<file path="config.mk">
export PLATFORM = asap7
export DESIGN_NAME = if_stage
export DESIGN_NICKNAME = d
export VERILOG_FILES = /design/src/rtl/aurora_pkg.sv /design/src/rtl/if_skid_fifo.sv /design/src/rtl/if_stage.sv
export SDC_FILE = /design/constraint.sdc
export NUM_CORES = 1
export LEC_CHECK = 0
export ABC_AREA = 1
export BUFFER_PORTS_ARGS = -buffer_cell BUFx2_ASAP7_75t_R
export CAP_MARGIN = 30
export CORE_MARGIN = 0.75
export CORE_UTILIZATION = 25
export CORNER = TC
export CTS_BUF_LIST = BUFx2_ASAP7_75t_R
export CTS_CLUSTER_SIZE = 40
export DETAILED_ROUTE_END_ITERATION = 8
export HOLD_SLACK_MARGIN = 5.0
export PLACE_DENSITY = 0.41
export RECOVER_POWER = 25
export SLEW_MARGIN = 20
export SYNTH_ARGS = -nofsm -noshare
export SYNTH_HDL_FRONTEND = slang
export SYNTH_SLANG_ARGS = --single-unit
</file>
<file path="constraint.sdc">
# times in ps, capacitances in fF
create_clock -name clk -period 1160 [get_ports clk]
set_input_delay 116 -clock clk [delete_from_list [all_inputs] [get_ports clk]]
set_output_delay 116 -clock clk [all_outputs]
set_load 2 [all_outputs]
</file>
<file path="src/rtl/aurora_pkg.sv">
// rtl/aurora_pkg.sv - shared core widths, reset vector and fetch entry type
package aurora_pkg;

  localparam int XLEN = 32;
  localparam int ILEN = 32;
  localparam logic [XLEN-1:0] RESET_PC_DEFAULT = 32'h0000_0000;
  localparam logic [ILEN-1:0] NOP_INST = 32'h0000_0013;

  typedef struct packed {
    logic [XLEN-1:0] pc;
    logic [ILEN-1:0] inst;
  } fetch_entry_t;

  function automatic logic [XLEN-1:0] align_word(input logic [XLEN-1:0] addr);
    return addr & ~(XLEN'(3));
  endfunction

endpackage

</file>
<file path="src/rtl/if_skid_fifo.sv">
// rtl/if_skid_fifo.sv - two-entry fetch buffer with flush, count and head output
module if_skid_fifo
  import aurora_pkg::*;
(
  input  logic         clk,
  input  logic         rst,
  input  logic         push,
  input  logic         pop,
  input  logic         flush,
  input  fetch_entry_t push_data,
  output fetch_entry_t head,
  output logic [1:0]   count
);

  fetch_entry_t mem [2];
  logic         wr_ptr;
  logic         rd_ptr;

  assign head = mem[rd_ptr];

  // Flush only rewinds pointers; stale storage is never visible because the
  // consumer qualifies the head with a non-zero count.
  always_ff @(posedge clk or posedge rst) begin
    if (rst) begin
      mem[0] <= '0;
      mem[1] <= '0;
      wr_ptr <= 1'b0;
      rd_ptr <= 1'b0;
      count  <= 2'd0;
    end else if (flush) begin
      wr_ptr <= 1'b0;
      rd_ptr <= 1'b0;
      count  <= 2'd0;
    end else begin
      if (push) begin
        mem[wr_ptr] <= push_data;
        wr_ptr      <= ~wr_ptr;
      end
      if (pop) begin
        rd_ptr <= ~rd_ptr;
      end
      count <= count + {1'b0, push} - {1'b0, pop};
    end
  end

endmodule

</file>
<file path="src/rtl/if_stage.sv">
// rtl/if_stage.sv - instruction fetch: PC, ROM request issue, response kill, decode buffer
// Optional performance counters are enabled by defining AURORA_IF_PERF_CNT_EN.
module if_stage
  import aurora_pkg::*;
#(
  parameter logic [XLEN-1:0] RESET_PC   = RESET_PC_DEFAULT,
  parameter int              FIFO_DEPTH = 2
) (
  input  logic             clk,
  input  logic             rst,
  input  logic             redirect,
  input  logic [XLEN-1:0]  redirect_pc,
  output logic             irom_en,
  output logic [XLEN-1:0]  irom_addr,
  input  logic [ILEN-1:0]  irom_rdata,
  output logic             if_valid,
  input  logic             id_ready,
  output logic [XLEN-1:0]  if_pc,
  output logic [ILEN-1:0]  if_inst
`ifdef AURORA_IF_PERF_CNT_EN
  ,
  output logic [31:0]      if_perf_fetch_cnt,
  output logic [31:0]      if_perf_flush_cnt
`endif
);

  logic [XLEN-1:0] pc;
  logic [XLEN-1:0] inflight_pc;
  logic            inflight;
  logic [1:0]      fifo_count;
  logic            handshake;
  logic            push;
  logic [2:0]      occupancy;
  logic [2:0]      limit;
  fetch_entry_t    head;
  fetch_entry_t    push_data;

  assign if_valid  = (fifo_count != 2'd0);
  assign handshake = if_valid & id_ready;

  // Reserve a slot for every outstanding request so a response always fits.
  assign occupancy = {1'b0, fifo_count} + {2'b00, inflight};
  assign limit     = 3'(FIFO_DEPTH) + {2'b00, handshake};
  assign irom_en   = !rst && !redirect && (occupancy < limit);
  assign irom_addr = pc;

  assign push           = inflight & !redirect;
  assign push_data.pc   = inflight_pc;
  assign push_data.inst = irom_rdata;

  assign if_pc   = if_valid ? head.pc   : '0;
  assign if_inst = if_valid ? head.inst : '0;

  always_ff @(posedge clk or posedge rst) begin
    if (rst) begin
      pc          <= RESET_PC;
      inflight    <= 1'b0;
      inflight_pc <= '0;
    end else if (redirect) begin
      pc       <= align_word(redirect_pc);
      inflight <= 1'b0;
    end else begin
      inflight <= irom_en;
      if (irom_en) begin
        inflight_pc <= pc;
        pc          <= pc + 32'd4;
      end
    end
  end

  if_skid_fifo u_fifo (
    .clk       (clk),
    .rst       (rst),
    .push      (push),
    .pop       (handshake),
    .flush     (redirect),
    .push_data (push_data),
    .head      (head),
    .count     (fifo_count)
  );

`ifdef AURORA_IF_PERF_CNT_EN
  always_ff @(posedge clk or posedge rst) begin
    if (rst) begin
      if_perf_fetch_cnt <= 32'd0;
      if_perf_flush_cnt <= 32'd0;
    end else begin
      if (handshake) if_perf_fetch_cnt <= if_perf_fetch_cnt + 32'd1;
      if (redirect)  if_perf_flush_cnt <= if_perf_flush_cnt + 32'd1;
    end
  end
`endif

endmodule

</file>
==> results of run 1 <==
==> through the flow <==
stage | std cells | worst slack (ps) | cell area [µm²]
3_3_place_gp | 1556 | 616 | 170
6_report | 1599 | 625 | 174
3_5_place_dp | 1556 | 623 | 170
5_1_grt | 1599 | 582 | 174
2_1_floorplan | 1282 | 251 | 158
4_1_cts | 1588 | 608 | 173
==> flip-flops by register name, summed over array words and instances, names as in the netlist <==
register,cells
u_fifo.mem,124
inflight_pc,30
irom_addr,30
u_fifo.count,2
inflight,1
u_fifo.rd_ptr,1
u_fifo.wr_ptr,1
==> kinds of logic after synthesis <==
logic type,count (synthesis),synth area share [%]
other cells,2,0.0586
simple gates,388,23.3
buf+inv,215,7.93
compound gates,289,19.8
xor+xnor,8,0.859
flops,189,48.0
==> routing by layer <==
layer  vias up  wire length (µm)
M1        3893                 -
M2        5703              1610
M3         334              1580
M4          82               229
M5           2                86
M6           0                 0
M7           -                 0
==> worst reg2reg max path, stage delays in order (launching register included) <==
cell and delay (ps):
DFFASRHQNx1_ASAP7_75t_R 88, NOR2x1_ASAP7_75t_R 24, AOI21x1_ASAP7_75t_R 25, OAI21x1_ASAP7_75t_R 32, BUFx6f_ASAP7_75t_R 60, NAND2x2_ASAP7_75t_R 81, INVx2_ASAP7_75t_R 60, NAND2x1_ASAP7_75t_R 26
AND3x1_ASAP7_75t_R 27
==> cells in the final DEF, fill, tap and decap left out, types with 2 or more instances in the layout <==
master / Yosys / routed
BUFx24_ASAP7_75t_R: 0 / 2
DFFASRHQNx1_ASAP7_75t_R: 189 / 189
AO21x1_ASAP7_75t_R: 131 / 131
TIELOx1_ASAP7_75t_R: 1 / 4
OR3x1_ASAP7_75t_R: 9 / 9
AOI21x1_ASAP7_75t_R: 13 / 13
NAND2x1_ASAP7_75t_R: 167 / 167
BUFx2_ASAP7_75t_R: 60 / 186
AOI22x1_ASAP7_75t_R: 3 / 3
INVx2_ASAP7_75t_R: 3 / 10
OR2x2_ASAP7_75t_R: 2 / 2
NAND3x1_ASAP7_75t_R: 7 / 7
INVx5_ASAP7_75t_R: 0 / 3
INVx4_ASAP7_75t_R: 0 / 2
OA21x2_ASAP7_75t_R: 44 / 44
NOR2x1_ASAP7_75t_R: 181 / 181
TIEHIx1_ASAP7_75t_R: 1 / 189
BUFx3_ASAP7_75t_R: 13 / 4
INVx1_ASAP7_75t_R: 138 / 137
OAI22x1_ASAP7_75t_R: 2 / 2
INVx3_ASAP7_75t_R: 0 / 2
XOR2x2_ASAP7_75t_R: 7 / 7
BUFx6f_ASAP7_75t_R: 0 / 3
AND3x1_ASAP7_75t_R: 9 / 9
NAND2x2_ASAP7_75t_R: 3 / 3
NOR3x1_ASAP7_75t_R: 2 / 2
OAI21x1_ASAP7_75t_R: 31 / 31
CKINVDCx5p33_ASAP7_75t_R: 0 / 2
AND2x2_ASAP7_75t_R: 6 / 6
OA211x2_ASAP7_75t_R: 63 / 63
==> how the worst min path moves through the flow <==
stage	to	slack (ps)	depth (start not counted)
6_report	irom_addr[30]$_DFFE_PP0P_	25	3
5_1_grt	u_fifo.mem[26]$_DFFE_PP0P_	5	2
4_1_cts	irom_addr[17]$_DFFE_PP0P_	8	3
3_5_place_dp	inflight_pc[2]$_DFFE_PP0P_	67	1
3_3_place_gp	inflight_pc[2]$_DFFE_PP0P_	67	1
2_1_floorplan	inflight_pc[2]$_DFFE_PP0P_	60	1
==> Yosys cell counts, types with 2 or more instances <==
library cell | count | area [µm²]
AO21x1_ASAP7_75t_R | 131 | 11.5
NOR3x1_ASAP7_75t_R | 2 | 0.321
INVx2_ASAP7_75t_R | 3 | 0.175
OA21x2_ASAP7_75t_R | 44 | 4.49
NAND3x1_ASAP7_75t_R | 7 | 1.12
BUFx2_ASAP7_75t_R | 60 | 4.37
OR3x1_ASAP7_75t_R | 9 | 0.787
AND3x1_ASAP7_75t_R | 9 | 0.787
AOI21x1_ASAP7_75t_R | 13 | 1.52
BUFx3_ASAP7_75t_R | 13 | 1.14
INVx1_ASAP7_75t_R | 138 | 6.04
OR2x2_ASAP7_75t_R | 2 | 0.175
OAI21x1_ASAP7_75t_R | 31 | 3.62
DFFASRHQNx1_ASAP7_75t_R | 189 | 71.6
NOR2x1_ASAP7_75t_R | 181 | 15.8
NAND2x1_ASAP7_75t_R | 167 | 14.6
NAND2x2_ASAP7_75t_R | 3 | 0.437
OAI22x1_ASAP7_75t_R | 2 | 0.292
XOR2x2_ASAP7_75t_R | 7 | 1.12
AND2x2_ASAP7_75t_R | 6 | 0.525
AOI22x1_ASAP7_75t_R | 3 | 0.437
OA211x2_ASAP7_75t_R | 63 | 7.35
==> power by group <==
part           leakage [nW]  total [W]  switching [W]  internal, W
combinational          73.1   0.000165      0.0000840    0.0000813
clock                  2.49  0.0000942      0.0000733    0.0000209
sequential             32.9   0.000259      0.0000360     0.000223
==> what timing repair did <==
item                                   4_1_cts  5_1_grt
setup endpoints to repair                    0        0
hold buffers                                 0        7
endpoints found under the hold margin        0       22
setup buffers                                0        0
==> cell type report <==
| type | instances | area [µm²] | area share (%) |
|---|---|---|---|
| Tap cell | 180 | 5.25 | 3.01 |
| Clock inverter | 15 | 1.62 | 0.928 |
| Inverter | 141 | 6.23 | 3.57 |
| Multi-Input combinational cell | 685 | 65.7 | 37.7 |
| Timing Repair Buffer | 179 | 14.2 | 8.14 |
| Tie cell | 193 | 8.44 | 4.84 |
| Sequential cell | 189 | 71.6 | 41.1 |
| Clock buffer | 17 | 1.24 | 0.711 |
==> impl_results.html, run 1 <==
<table>
<tr><th>Metric</th><th>Value</th></tr>
<tr><th colspan="2">Critical path</th></tr>
<tr><td>Count of cells along the worst register-to-register path</td><td>8</td></tr>
<tr><td>Worst-case register-to-register setup slack</td><td>722 ps</td></tr>
<tr><td>Highest cell delay on the worst timing path</td><td>84 ps</td></tr>
<tr><td>Sort of element at the end of the critical path</td><td>output port</td></tr>
<tr><td>Worst path arrival time</td><td>419 ps</td></tr>
<tr><td>CP Capture Point</td><td>if_inst[27]</td></tr>
<tr><td>Largest fanout on the critical path</td><td>64</td></tr>
<tr><td>Critical path start-end classification</td><td>reg2out</td></tr>
<tr><td>Worst setup path startpoint</td><td>u_fifo.count[0]$_DFF_PP0_</td></tr>
<tr><td>Crit path max-delay family</td><td>buffers and inverters</td></tr>
<tr><td>Launching element type of the critical path</td><td>register</td></tr>
<tr><td>Series of cell instances along the critical path</td><td>AND2x2, INVx2, OA211x2, BUFx2</td></tr>
<tr><td>Critical path depth</td><td>4</td></tr>
<tr><td>Reg-to-reg endpoint</td><td>irom_addr[2]$_DFFE_PP0P_</td></tr>
<tr><td>WP buf/inv</td><td>2</td></tr>
<tr><td>Slowest cell on crit path</td><td>OA211x2_ASAP7_75t_R</td></tr>
<tr><td>Required time reported for the critical path endpoint</td><td>1044 ps</td></tr>
<tr><td>RR Startpoint</td><td>inflight$_DFF_PP0_</td></tr>
<tr><th colspan="2">Floorplan</th></tr>
<tr><td>Initial standard-cell utilization of the core</td><td>25.2%</td></tr>
<tr><td>Die X</td><td>25.9 µm</td></tr>
<tr><td>Standard cell core area</td><td>593 µm²</td></tr>
<tr><td>Die Ht</td><td>25.9 µm</td></tr>
<tr><td>Die area</td><td>673 µm²</td></tr>
<tr><td>Top Ports</td><td>166</td></tr>
<tr><td>Number of rows in the core area</td><td>90</td></tr>
<tr><th colspan="2">Clock network</th></tr>
<tr><td>Clk sink count</td><td>189</td></tr>
<tr><td>CTS tree</td><td>done</td></tr>
<tr><td>Clock buffers created by TritonCTS</td><td>17</td></tr>
<tr><td>CTS Root Cell</td><td>BUFx2_ASAP7_75t_R</td></tr>
<tr><td>CTS H-Tree Depth</td><td>4</td></tr>
<tr><td>Register clock-pin slew on the reported worst setup and hold paths</td><td>54 ps</td></tr>
<tr><td>Number of gates resized after CTS</td><td>0</td></tr>
<tr><td>Clock insertion delay at the later pin of the skew report</td><td>103 ps</td></tr>
<tr><td>Maximum buffer depth of the clock tree</td><td>2</td></tr>
<tr><th colspan="2">Global route</th></tr>
<tr><td>Routing layer with the top usage in global route</td><td>M2</td></tr>
<tr><td>Fraction of M4 tracks used by global routing</td><td>2.76%</td></tr>
<tr><td>GR Util All Layers</td><td>6.52%</td></tr>
<tr><td>M2 layer usage reported by global route</td><td>15.9%</td></tr>
<tr><td>Global-route wire length before repair</td><td>5380 µm</td></tr>
<tr><td>Aggregate global routing overflow</td><td>0</td></tr>
<tr><td>Pin count of the biggest net entering global routing</td><td>125</td></tr>
<tr><td>Vias in the first global route</td><td>9224</td></tr>
<tr><td>M3 Use GR</td><td>11.7%</td></tr>
<tr><th colspan="2">Drt</th></tr>
<tr><td>Detail-routed via count per cell</td><td>6.26</td></tr>
<tr><td>Count of routing violations after the opening detailed-route iteration</td><td>195</td></tr>
<tr><td>Number of vias after detailed routing</td><td>10000</td></tr>
<tr><td>Antenna Violating Nets Remaining</td><td>0</td></tr>
<tr><td>Wire length per cell</td><td>2.19 µm</td></tr>
<tr><td>DRC errors left</td><td>0</td></tr>
<tr><td>Wire length reported by the detailed router</td><td>3500 µm</td></tr>
<tr><td>Router iterations before antenna repair</td><td>3</td></tr>
<tr><th colspan="2">Run status</th></tr>
<tr><td>Violated checks</td><td>capacitance limit, slew limit</td></tr>
<tr><td>Outcome</td><td>finished, violations left</td></tr>
<tr><th colspan="2">Pwr</th></tr>
<tr><td>Leakage</td><td>108 nW</td></tr>
<tr><td>Power density over the cells</td><td>2980 nW/µm²</td></tr>
<tr><td>PnR Total Power</td><td>0.000519 W</td></tr>
<tr><td>IR drop worst, VDD</td><td>0.000646 V</td></tr>
<tr><th colspan="2">Finish</th></tr>
<tr><td>N_diodes</td><td>0</td></tr>
<tr><td>Final layout net count</td><td>1474</td></tr>
<tr><td>Fin util</td><td>29.4%</td></tr>
<tr><td>Share of layout cells above drive strength 1</td><td>24.2%</td></tr>
<tr><td>Filler cells</td><td>2915</td></tr>
<tr><td>Synth-to-layout area growth</td><td>16.8%</td></tr>
<tr><th colspan="2">Worst hold path</th></tr>
<tr><td>Startpoint of the tightest hold check path</td><td>redirect_pc[30]</td></tr>
<tr><td>Path class of the lowest-slack min-delay path</td><td>in2reg</td></tr>
<tr><th colspan="2">STA</th></tr>
<tr><td>Final hold violation count</td><td>0</td></tr>
<tr><td>TNS Setup</td><td>0 ps</td></tr>
<tr><td>Unrepaired setup endpoints after global routing</td><td>false</td></tr>
<tr><td>Worst slew margin relative to its limit</td><td>-54.5%</td></tr>
<tr><td>Smallest hold slack</td><td>24.8 ps</td></tr>
<tr><td>Max-slew violations</td><td>100</td></tr>
<tr><td>Transition time at the pin with the least slew margin</td><td>495 ps</td></tr>
<tr><td>Timing-limited maximum frequency</td><td>1870 MHz</td></tr>
<tr><td>Clock period minus final worst setup slack</td><td>535 ps</td></tr>
<tr><td>Final Setup Violations</td><td>0</td></tr>
<tr><td>Final clock period utilization by the worst path</td><td>46.1%</td></tr>
<tr><td>Worst clock skew</td><td>9.44 ps</td></tr>
<tr><th colspan="2">Yosys</th></tr>
<tr><td>Predominant post-synthesis flop cell</td><td>DFFASRHQNx1_ASAP7_75t_R</td></tr>
<tr><td>Number of distinct library cells after synthesis</td><td>30</td></tr>
<tr><td>Synthesized cell area</td><td>149 µm²</td></tr>
<tr><td>Synthesized area per cell</td><td>0.137 µm²</td></tr>
<tr><td>Count of yosys warnings during synthesis</td><td>1</td></tr>
<tr><td>Sequential cell area fraction in the yosys report</td><td>48.0%</td></tr>
<tr><td>Yosys reg bits</td><td>189</td></tr>
<tr><td>Async set or reset register ratio after synthesis</td><td>100%</td></tr>
<tr><td>Synthesized netlist cell count</td><td>1091</td></tr>
<tr><th colspan="2">Place</th></tr>
<tr><td>Number of port buffers</td><td>159</td></tr>
<tr><td>Final RePlAce weighted congestion</td><td>0.531</td></tr>
<tr><td>Hpwl dp</td><td>2290 µm</td></tr>
<tr><th colspan="2">Run</th></tr>
<tr><td>Max-cap violations</td><td>1</td></tr>
</table>
Power figures use the tool's default switching activity.
==> run 2, diff against run 1 <==
--- a/config.mk
+++ b/config.mk
@@ -5,7 +5,7 @@
 export SDC_FILE = /design/constraint.sdc
 export NUM_CORES = 1
 export LEC_CHECK = 0
-export ABC_AREA = 1
+export ABC_AREA = 0
 export BUFFER_PORTS_ARGS = -buffer_cell BUFx2_ASAP7_75t_R
 export CAP_MARGIN = 30
 export CORE_MARGIN = 0.75
@@ -15,7 +15,7 @@
 export CTS_CLUSTER_SIZE = 40
 export DETAILED_ROUTE_END_ITERATION = 8
 export HOLD_SLACK_MARGIN = 5.0
-export PLACE_DENSITY = 0.41
+export PLACE_DENSITY = 0.43
 export RECOVER_POWER = 25
 export SLEW_MARGIN = 20
 export SYNTH_ARGS = -nofsm -noshare
==> constraint.sdc (replaced) <==
# times in ps, capacitances in fF
create_clock -name clk -period 445 [get_ports clk]
set_input_delay 44.5 -clock clk [delete_from_list [all_inputs] [get_ports clk]]
set_output_delay 44.5 -clock clk [all_outputs]
set_load 2 [all_outputs]
==> run 2 against run 1 <==
Compared with the run above:
- the run now ends clean
- clock-buffer cell count did not move
- total power rose to 2.7 times the previous value
- final area rose by 6.3%
- critical endpoint is now irom_en
- largest power group unchanged
- global-route usage rose by 0.078 points
- hold slack got worse by 13 ps
==> impl_results.html, run 2 <==
<table>
<tr><th>Metric</th><th>Value</th></tr>
<tr><th colspan="2">Drt</th></tr>
<tr><td>Wire length reported by the detailed router</td><td>3330 µm (-4.9%)</td></tr>
<tr><td>Count of routing violations after the opening detailed-route iteration</td><td>213 (+9.2%)</td></tr>
<tr><td>Wire length per cell</td><td>1.92 µm (-12%)</td></tr>
<tr><td>Antenna Violating Nets Remaining</td><td>0 (unchanged)</td></tr>
<tr><td>Number of vias after detailed routing</td><td>10600 (+6.1%)</td></tr>
<tr><td>Top Layer Used</td><td>M5</td></tr>
<tr><td>DRC errors left</td><td>0 (unchanged)</td></tr>
<tr><td>Detail-routed via count per cell</td><td>6.13 (-2.2%)</td></tr>
<tr><td>WL M2</td><td>1410 µm (-13%)</td></tr>
<tr><td>Router iterations before antenna repair</td><td>3 (unchanged)</td></tr>
<tr><td>M4 WL post-DR</td><td>216 µm (-5.7%)</td></tr>
<tr><td>Routed wl M3</td><td>1630 µm (+3.6%)</td></tr>
<tr><th colspan="2">Finish</th></tr>
<tr><td>Most frequent cells in the layout</td><td>BUFx2_ASAP7_75t_R, DFFASRHQNx1_ASAP7_75t_R, TIEHIx1_ASAP7_75t_R</td></tr>
<tr><td>N_diodes</td><td>0 (unchanged)</td></tr>
<tr><td>Most common library cell in the layout ignoring fill and taps</td><td>BUFx2_ASAP7_75t_R</td></tr>
<tr><td>Share of layout cells above drive strength 1</td><td>52.1% (+28 points)</td></tr>
<tr><td>Flip-flop count of the largest register, all copies and words added</td><td>124 (unchanged)</td></tr>
<tr><td>Synth-to-layout area growth</td><td>32.9%</td></tr>
<tr><td>Top register by number of flip-flops</td><td>u_fifo.mem</td></tr>
<tr><td>Final layout net count</td><td>1615 (+9.6%)</td></tr>
<tr><th colspan="2">Critical path</th></tr>
<tr><td>Sort of element at the end of the critical path</td><td>output port</td></tr>
<tr><td>Required time reported for the critical path endpoint</td><td>401 ps (-643 ps)</td></tr>
<tr><td>RR Startpoint</td><td>irom_addr[16]$_DFFE_PP0P_</td></tr>
<tr><td>Count of cells along the worst register-to-register path</td><td>7 (-1)</td></tr>
<tr><td>WP buf/inv</td><td>2 (unchanged)</td></tr>
<tr><td>Worst-case register-to-register setup slack</td><td>56 ps (-667 ps)</td></tr>
<tr><td>Launching element type of the critical path</td><td>register</td></tr>
<tr><td>Critical path start-end classification</td><td>reg2out</td></tr>
<tr><td>Largest fanout on the critical path</td><td>6 (-91%)</td></tr>
<tr><td>Highest cell delay on the worst timing path</td><td>85 ps (about the same)</td></tr>
<tr><td>Reg-to-reg endpoint</td><td>irom_addr[29]$_DFFE_PP0P_</td></tr>
<tr><td>Crit path max-delay family</td><td>flip-flops</td></tr>
<tr><td>Worst path arrival time</td><td>352 ps (-67 ps)</td></tr>
<tr><td>Slowest cell on crit path</td><td>DFFASRHQNx1_ASAP7_75t_R</td></tr>
<tr><td>Series of cell instances along the critical path</td><td>OA21x2, AOI21x1, OR3x1, INVx1, BUFx2</td></tr>
<tr><td>Critical path depth</td><td>5 (+1)</td></tr>
<tr><th colspan="2">Clock network</th></tr>
<tr><td>Clock insertion delay at the later pin of the skew report</td><td>102 ps (about the same)</td></tr>
<tr><td>Maximum buffer depth of the clock tree</td><td>2 (unchanged)</td></tr>
<tr><td>CTS Root Cell</td><td>BUFx2_ASAP7_75t_R</td></tr>
<tr><td>Post-CTS Repair Setup Buffers</td><td>0 (unchanged)</td></tr>
<tr><td>Register clock-pin slew on the reported worst setup and hold paths</td><td>55 ps (about the same)</td></tr>
<tr><td>Cts-stage hold buffer count</td><td>255 (+255)</td></tr>
<tr><td>Number of gates resized after CTS</td><td>0 (unchanged)</td></tr>
<tr><td>CTS tree</td><td>done</td></tr>
<tr><td>Clk sink count</td><td>189 (unchanged)</td></tr>
<tr><td>CTS H-Tree Depth</td><td>4 (unchanged)</td></tr>
<tr><td>Clock buffers created by TritonCTS</td><td>17 (unchanged)</td></tr>
<tr><th colspan="2">Floorplan</th></tr>
<tr><td>Top Ports</td><td>166 (unchanged)</td></tr>
<tr><td>Die Ht</td><td>25.1 µm (-3.2%)</td></tr>
<tr><td>Die area</td><td>631 µm² (-6.2%)</td></tr>
<tr><td>Number of rows in the core area</td><td>87 (-3.3%)</td></tr>
<tr><td>Initial standard-cell utilization of the core</td><td>25.2% (about the same)</td></tr>
<tr><td>Die X</td><td>25.1 µm (-3.2%)</td></tr>
<tr><td>Standard cell core area</td><td>554 µm² (-6.5%)</td></tr>
<tr><th colspan="2">Yosys</th></tr>
<tr><td>Count of yosys warnings during synthesis</td><td>1 (unchanged)</td></tr>
<tr><td>Synthesized area per cell</td><td>0.149 µm² (+8.6%)</td></tr>
<tr><td>Most frequently used cell type in the post-synthesis netlist</td><td>DFFASRHQNx1_ASAP7_75t_R</td></tr>
<tr><td>Cell accounting for the most synthesized area</td><td>DFFASRHQNx1_ASAP7_75t_R</td></tr>
<tr><td>Number of distinct library cells after synthesis</td><td>28 (-6.7%)</td></tr>
<tr><td>Fraction of post-synthesis cell area in the top cell type by area</td><td>51.4% (+3.4 points)</td></tr>
<tr><td>Top post-synthesis cells by count</td><td>DFFASRHQNx1_ASAP7_75t_R, NAND2x1_ASAP7_75t_R, OA21x2_ASAP7_75t_R</td></tr>
<tr><td>Async set or reset register ratio after synthesis</td><td>100% (unchanged)</td></tr>
<tr><td>Area contributors post-synth</td><td>DFFASRHQNx1_ASAP7_75t_R, NAND2x1_ASAP7_75t_R, OA21x2_ASAP7_75t_R</td></tr>
<tr><td>Synthesized cell area</td><td>139 µm² (-6.6%)</td></tr>
<tr><td>Yosys reg bits</td><td>189 (unchanged)</td></tr>
<tr><td>Predominant post-synthesis flop cell</td><td>DFFASRHQNx1_ASAP7_75t_R</td></tr>
<tr><td>Synthesized netlist cell count</td><td>938 (-14%)</td></tr>
<tr><td>Sequential cell area fraction in the yosys report</td><td>51.4% (+3.4 points)</td></tr>
<tr><th colspan="2">Place</th></tr>
<tr><td>Final RePlAce weighted congestion</td><td>0.509 (-4.2%)</td></tr>
<tr><td>Post-place setup slack</td><td>78.0 ps (-545 ps)</td></tr>
<tr><td>Hpwl dp</td><td>2070 µm (-9.5%)</td></tr>
<tr><td>Number of port buffers</td><td>159 (unchanged)</td></tr>
<tr><th colspan="2">STA</th></tr>
<tr><td>Worst clock skew</td><td>9.78 ps (+0.340 ps)</td></tr>
<tr><td>Unrepaired setup endpoints after global routing</td><td>false</td></tr>
<tr><td>Final Setup Violations</td><td>0 (unchanged)</td></tr>
<tr><td>TNS Setup</td><td>0 ps (unchanged)</td></tr>
<tr><td>Worst slew margin relative to its limit</td><td>26.7% (+81 points)</td></tr>
<tr><td>Final hold violation count</td><td>0 (unchanged)</td></tr>
<tr><td>Final clock period utilization by the worst path</td><td>89.2%</td></tr>
<tr><td>Max-slew violations</td><td>0 (-100%)</td></tr>
<tr><td>Worst Setup Slack, final</td><td>48.1 ps (-577 ps)</td></tr>
<tr><td>Clock period minus final worst setup slack</td><td>397 ps</td></tr>
<tr><td>Timing-limited maximum frequency</td><td>2520 MHz</td></tr>
<tr><td>Transition time at the pin with the least slew margin</td><td>235 ps (-260 ps)</td></tr>
<tr><th colspan="2">Run</th></tr>
<tr><td>Max-cap violations</td><td>0 (-1)</td></tr>
<tr><th colspan="2">Pwr</th></tr>
<tr><td>IR drop worst, VDD</td><td>0.00175 V (+170%)</td></tr>
<tr><td>Power density over the cells</td><td>7480 nW/µm² (+150%)</td></tr>
<tr><td>Leakage</td><td>133 nW (+22%)</td></tr>
<tr><th colspan="2">Run status</th></tr>
<tr><td>Outcome</td><td>finished clean</td></tr>
<tr><th colspan="2">Worst hold path</th></tr>
<tr><td>Path class of the lowest-slack min-delay path</td><td>in2async</td></tr>
<tr><th colspan="2">Global route</th></tr>
<tr><td>Aggregate global routing overflow</td><td>0 (unchanged)</td></tr>
<tr><td>GR Util All Layers</td><td>6.60% (+0.078 points)</td></tr>
<tr><td>Pin count of the biggest net entering global routing</td><td>76 (-39%)</td></tr>
<tr><td>Global-route wire length before repair</td><td>5230 µm (-2.8%)</td></tr>
<tr><td>Vias in the first global route</td><td>10000 (+8.5%)</td></tr>
</table>
==> run 2: metal layers <==
metal	global-route usage (%)	up-vias
M7	0	-
M6	0	0
M5	1.74	0
M4	2.31	96
M3	13.0	413
M2	15.2	6036
M1	-	4076
==> run 2: area by class of cell <==
class / count / area (µm²)
clock buffer: 17 / 1.24
clock inverter: 15 / 1.60
fill: 2719 / 369
inverter: 99 / 4.42
multi-input combinational: 581 / 58.3
sequential: 189 / 71.6
tap: 174 / 5.07
tie: 193 / 8.44
timing repair buffer: 466 / 34.5
==> run 2: stage by stage <==
stage,utilization (%),instance area [µm²],hold WS (ps),power (W),cells
floorplan,-,148,51.6,0.00101,1129
global placement,29.1,161,58.5,0.00107,1412
detailed placement,29.1,161,58.7,0.00108,1412
CTS,33.0,183,5.00,0.00140,1699
global route,33.4,185,5.20,0.00145,1734
finish,33.4,185,12.3,0.00139,1734
==> run 2: worst max-delay path by stage <==
stage	start	to	slack [ps]
after global placement	irom_addr[16]$_DFFE_PP0P_	irom_addr[31]$_DFFE_PP0P_	78
after floorplan	irom_addr[16]$_DFFE_PP0P_	irom_addr[26]$_DFFE_PP0P_	107
final	u_fifo.count[0]$_DFF_PP0_	irom_en	48
after CTS	u_fifo.count[0]$_DFF_PP0_	irom_en	33
after global routing	u_fifo.count[0]$_DFF_PP0_	irom_en	13
after detailed placement	irom_addr[16]$_DFFE_PP0P_	irom_addr[31]$_DFFE_PP0P_	78
==> run 2: worst register-to-register path, stage delays in order (launching register included) <==
cell and delay (ps):
DFFASRHQNx1_ASAP7_75t_R 89, OR4x1_ASAP7_75t_R 53, OR4x1_ASAP7_75t_R 42, OR4x1_ASAP7_75t_R 68, OR5x1_ASAP7_75t_R 57, XNOR2x2_ASAP7_75t_R 30, AO21x1_ASAP7_75t_R 18, BUFx2_ASAP7_75t_R 18
==> run 2: kinds of logic (layout without fill, tap and decap cells) <==
family / Yosys count / in the layout / share of synthesized area, %
AO/OA/AOI/OAI: 259 / 259 / 19.9
other: 2 / 193 / 0.0627
flip-flops: 189 / 189 / 51.4
XOR/XNOR: 27 / 27 / 3.15
buffers and inverters: 166 / 597 / 6.69
AND/OR/NAND/NOR: 295 / 295 / 18.8
==> run 2: power by group <==
part	total (W)	internal (W)	switching [W]
Sequential	0.000693	0.000617	0.0000755
Clock	0.000269	0.0000625	0.000206
Combinational	0.000424	0.000236	0.000188
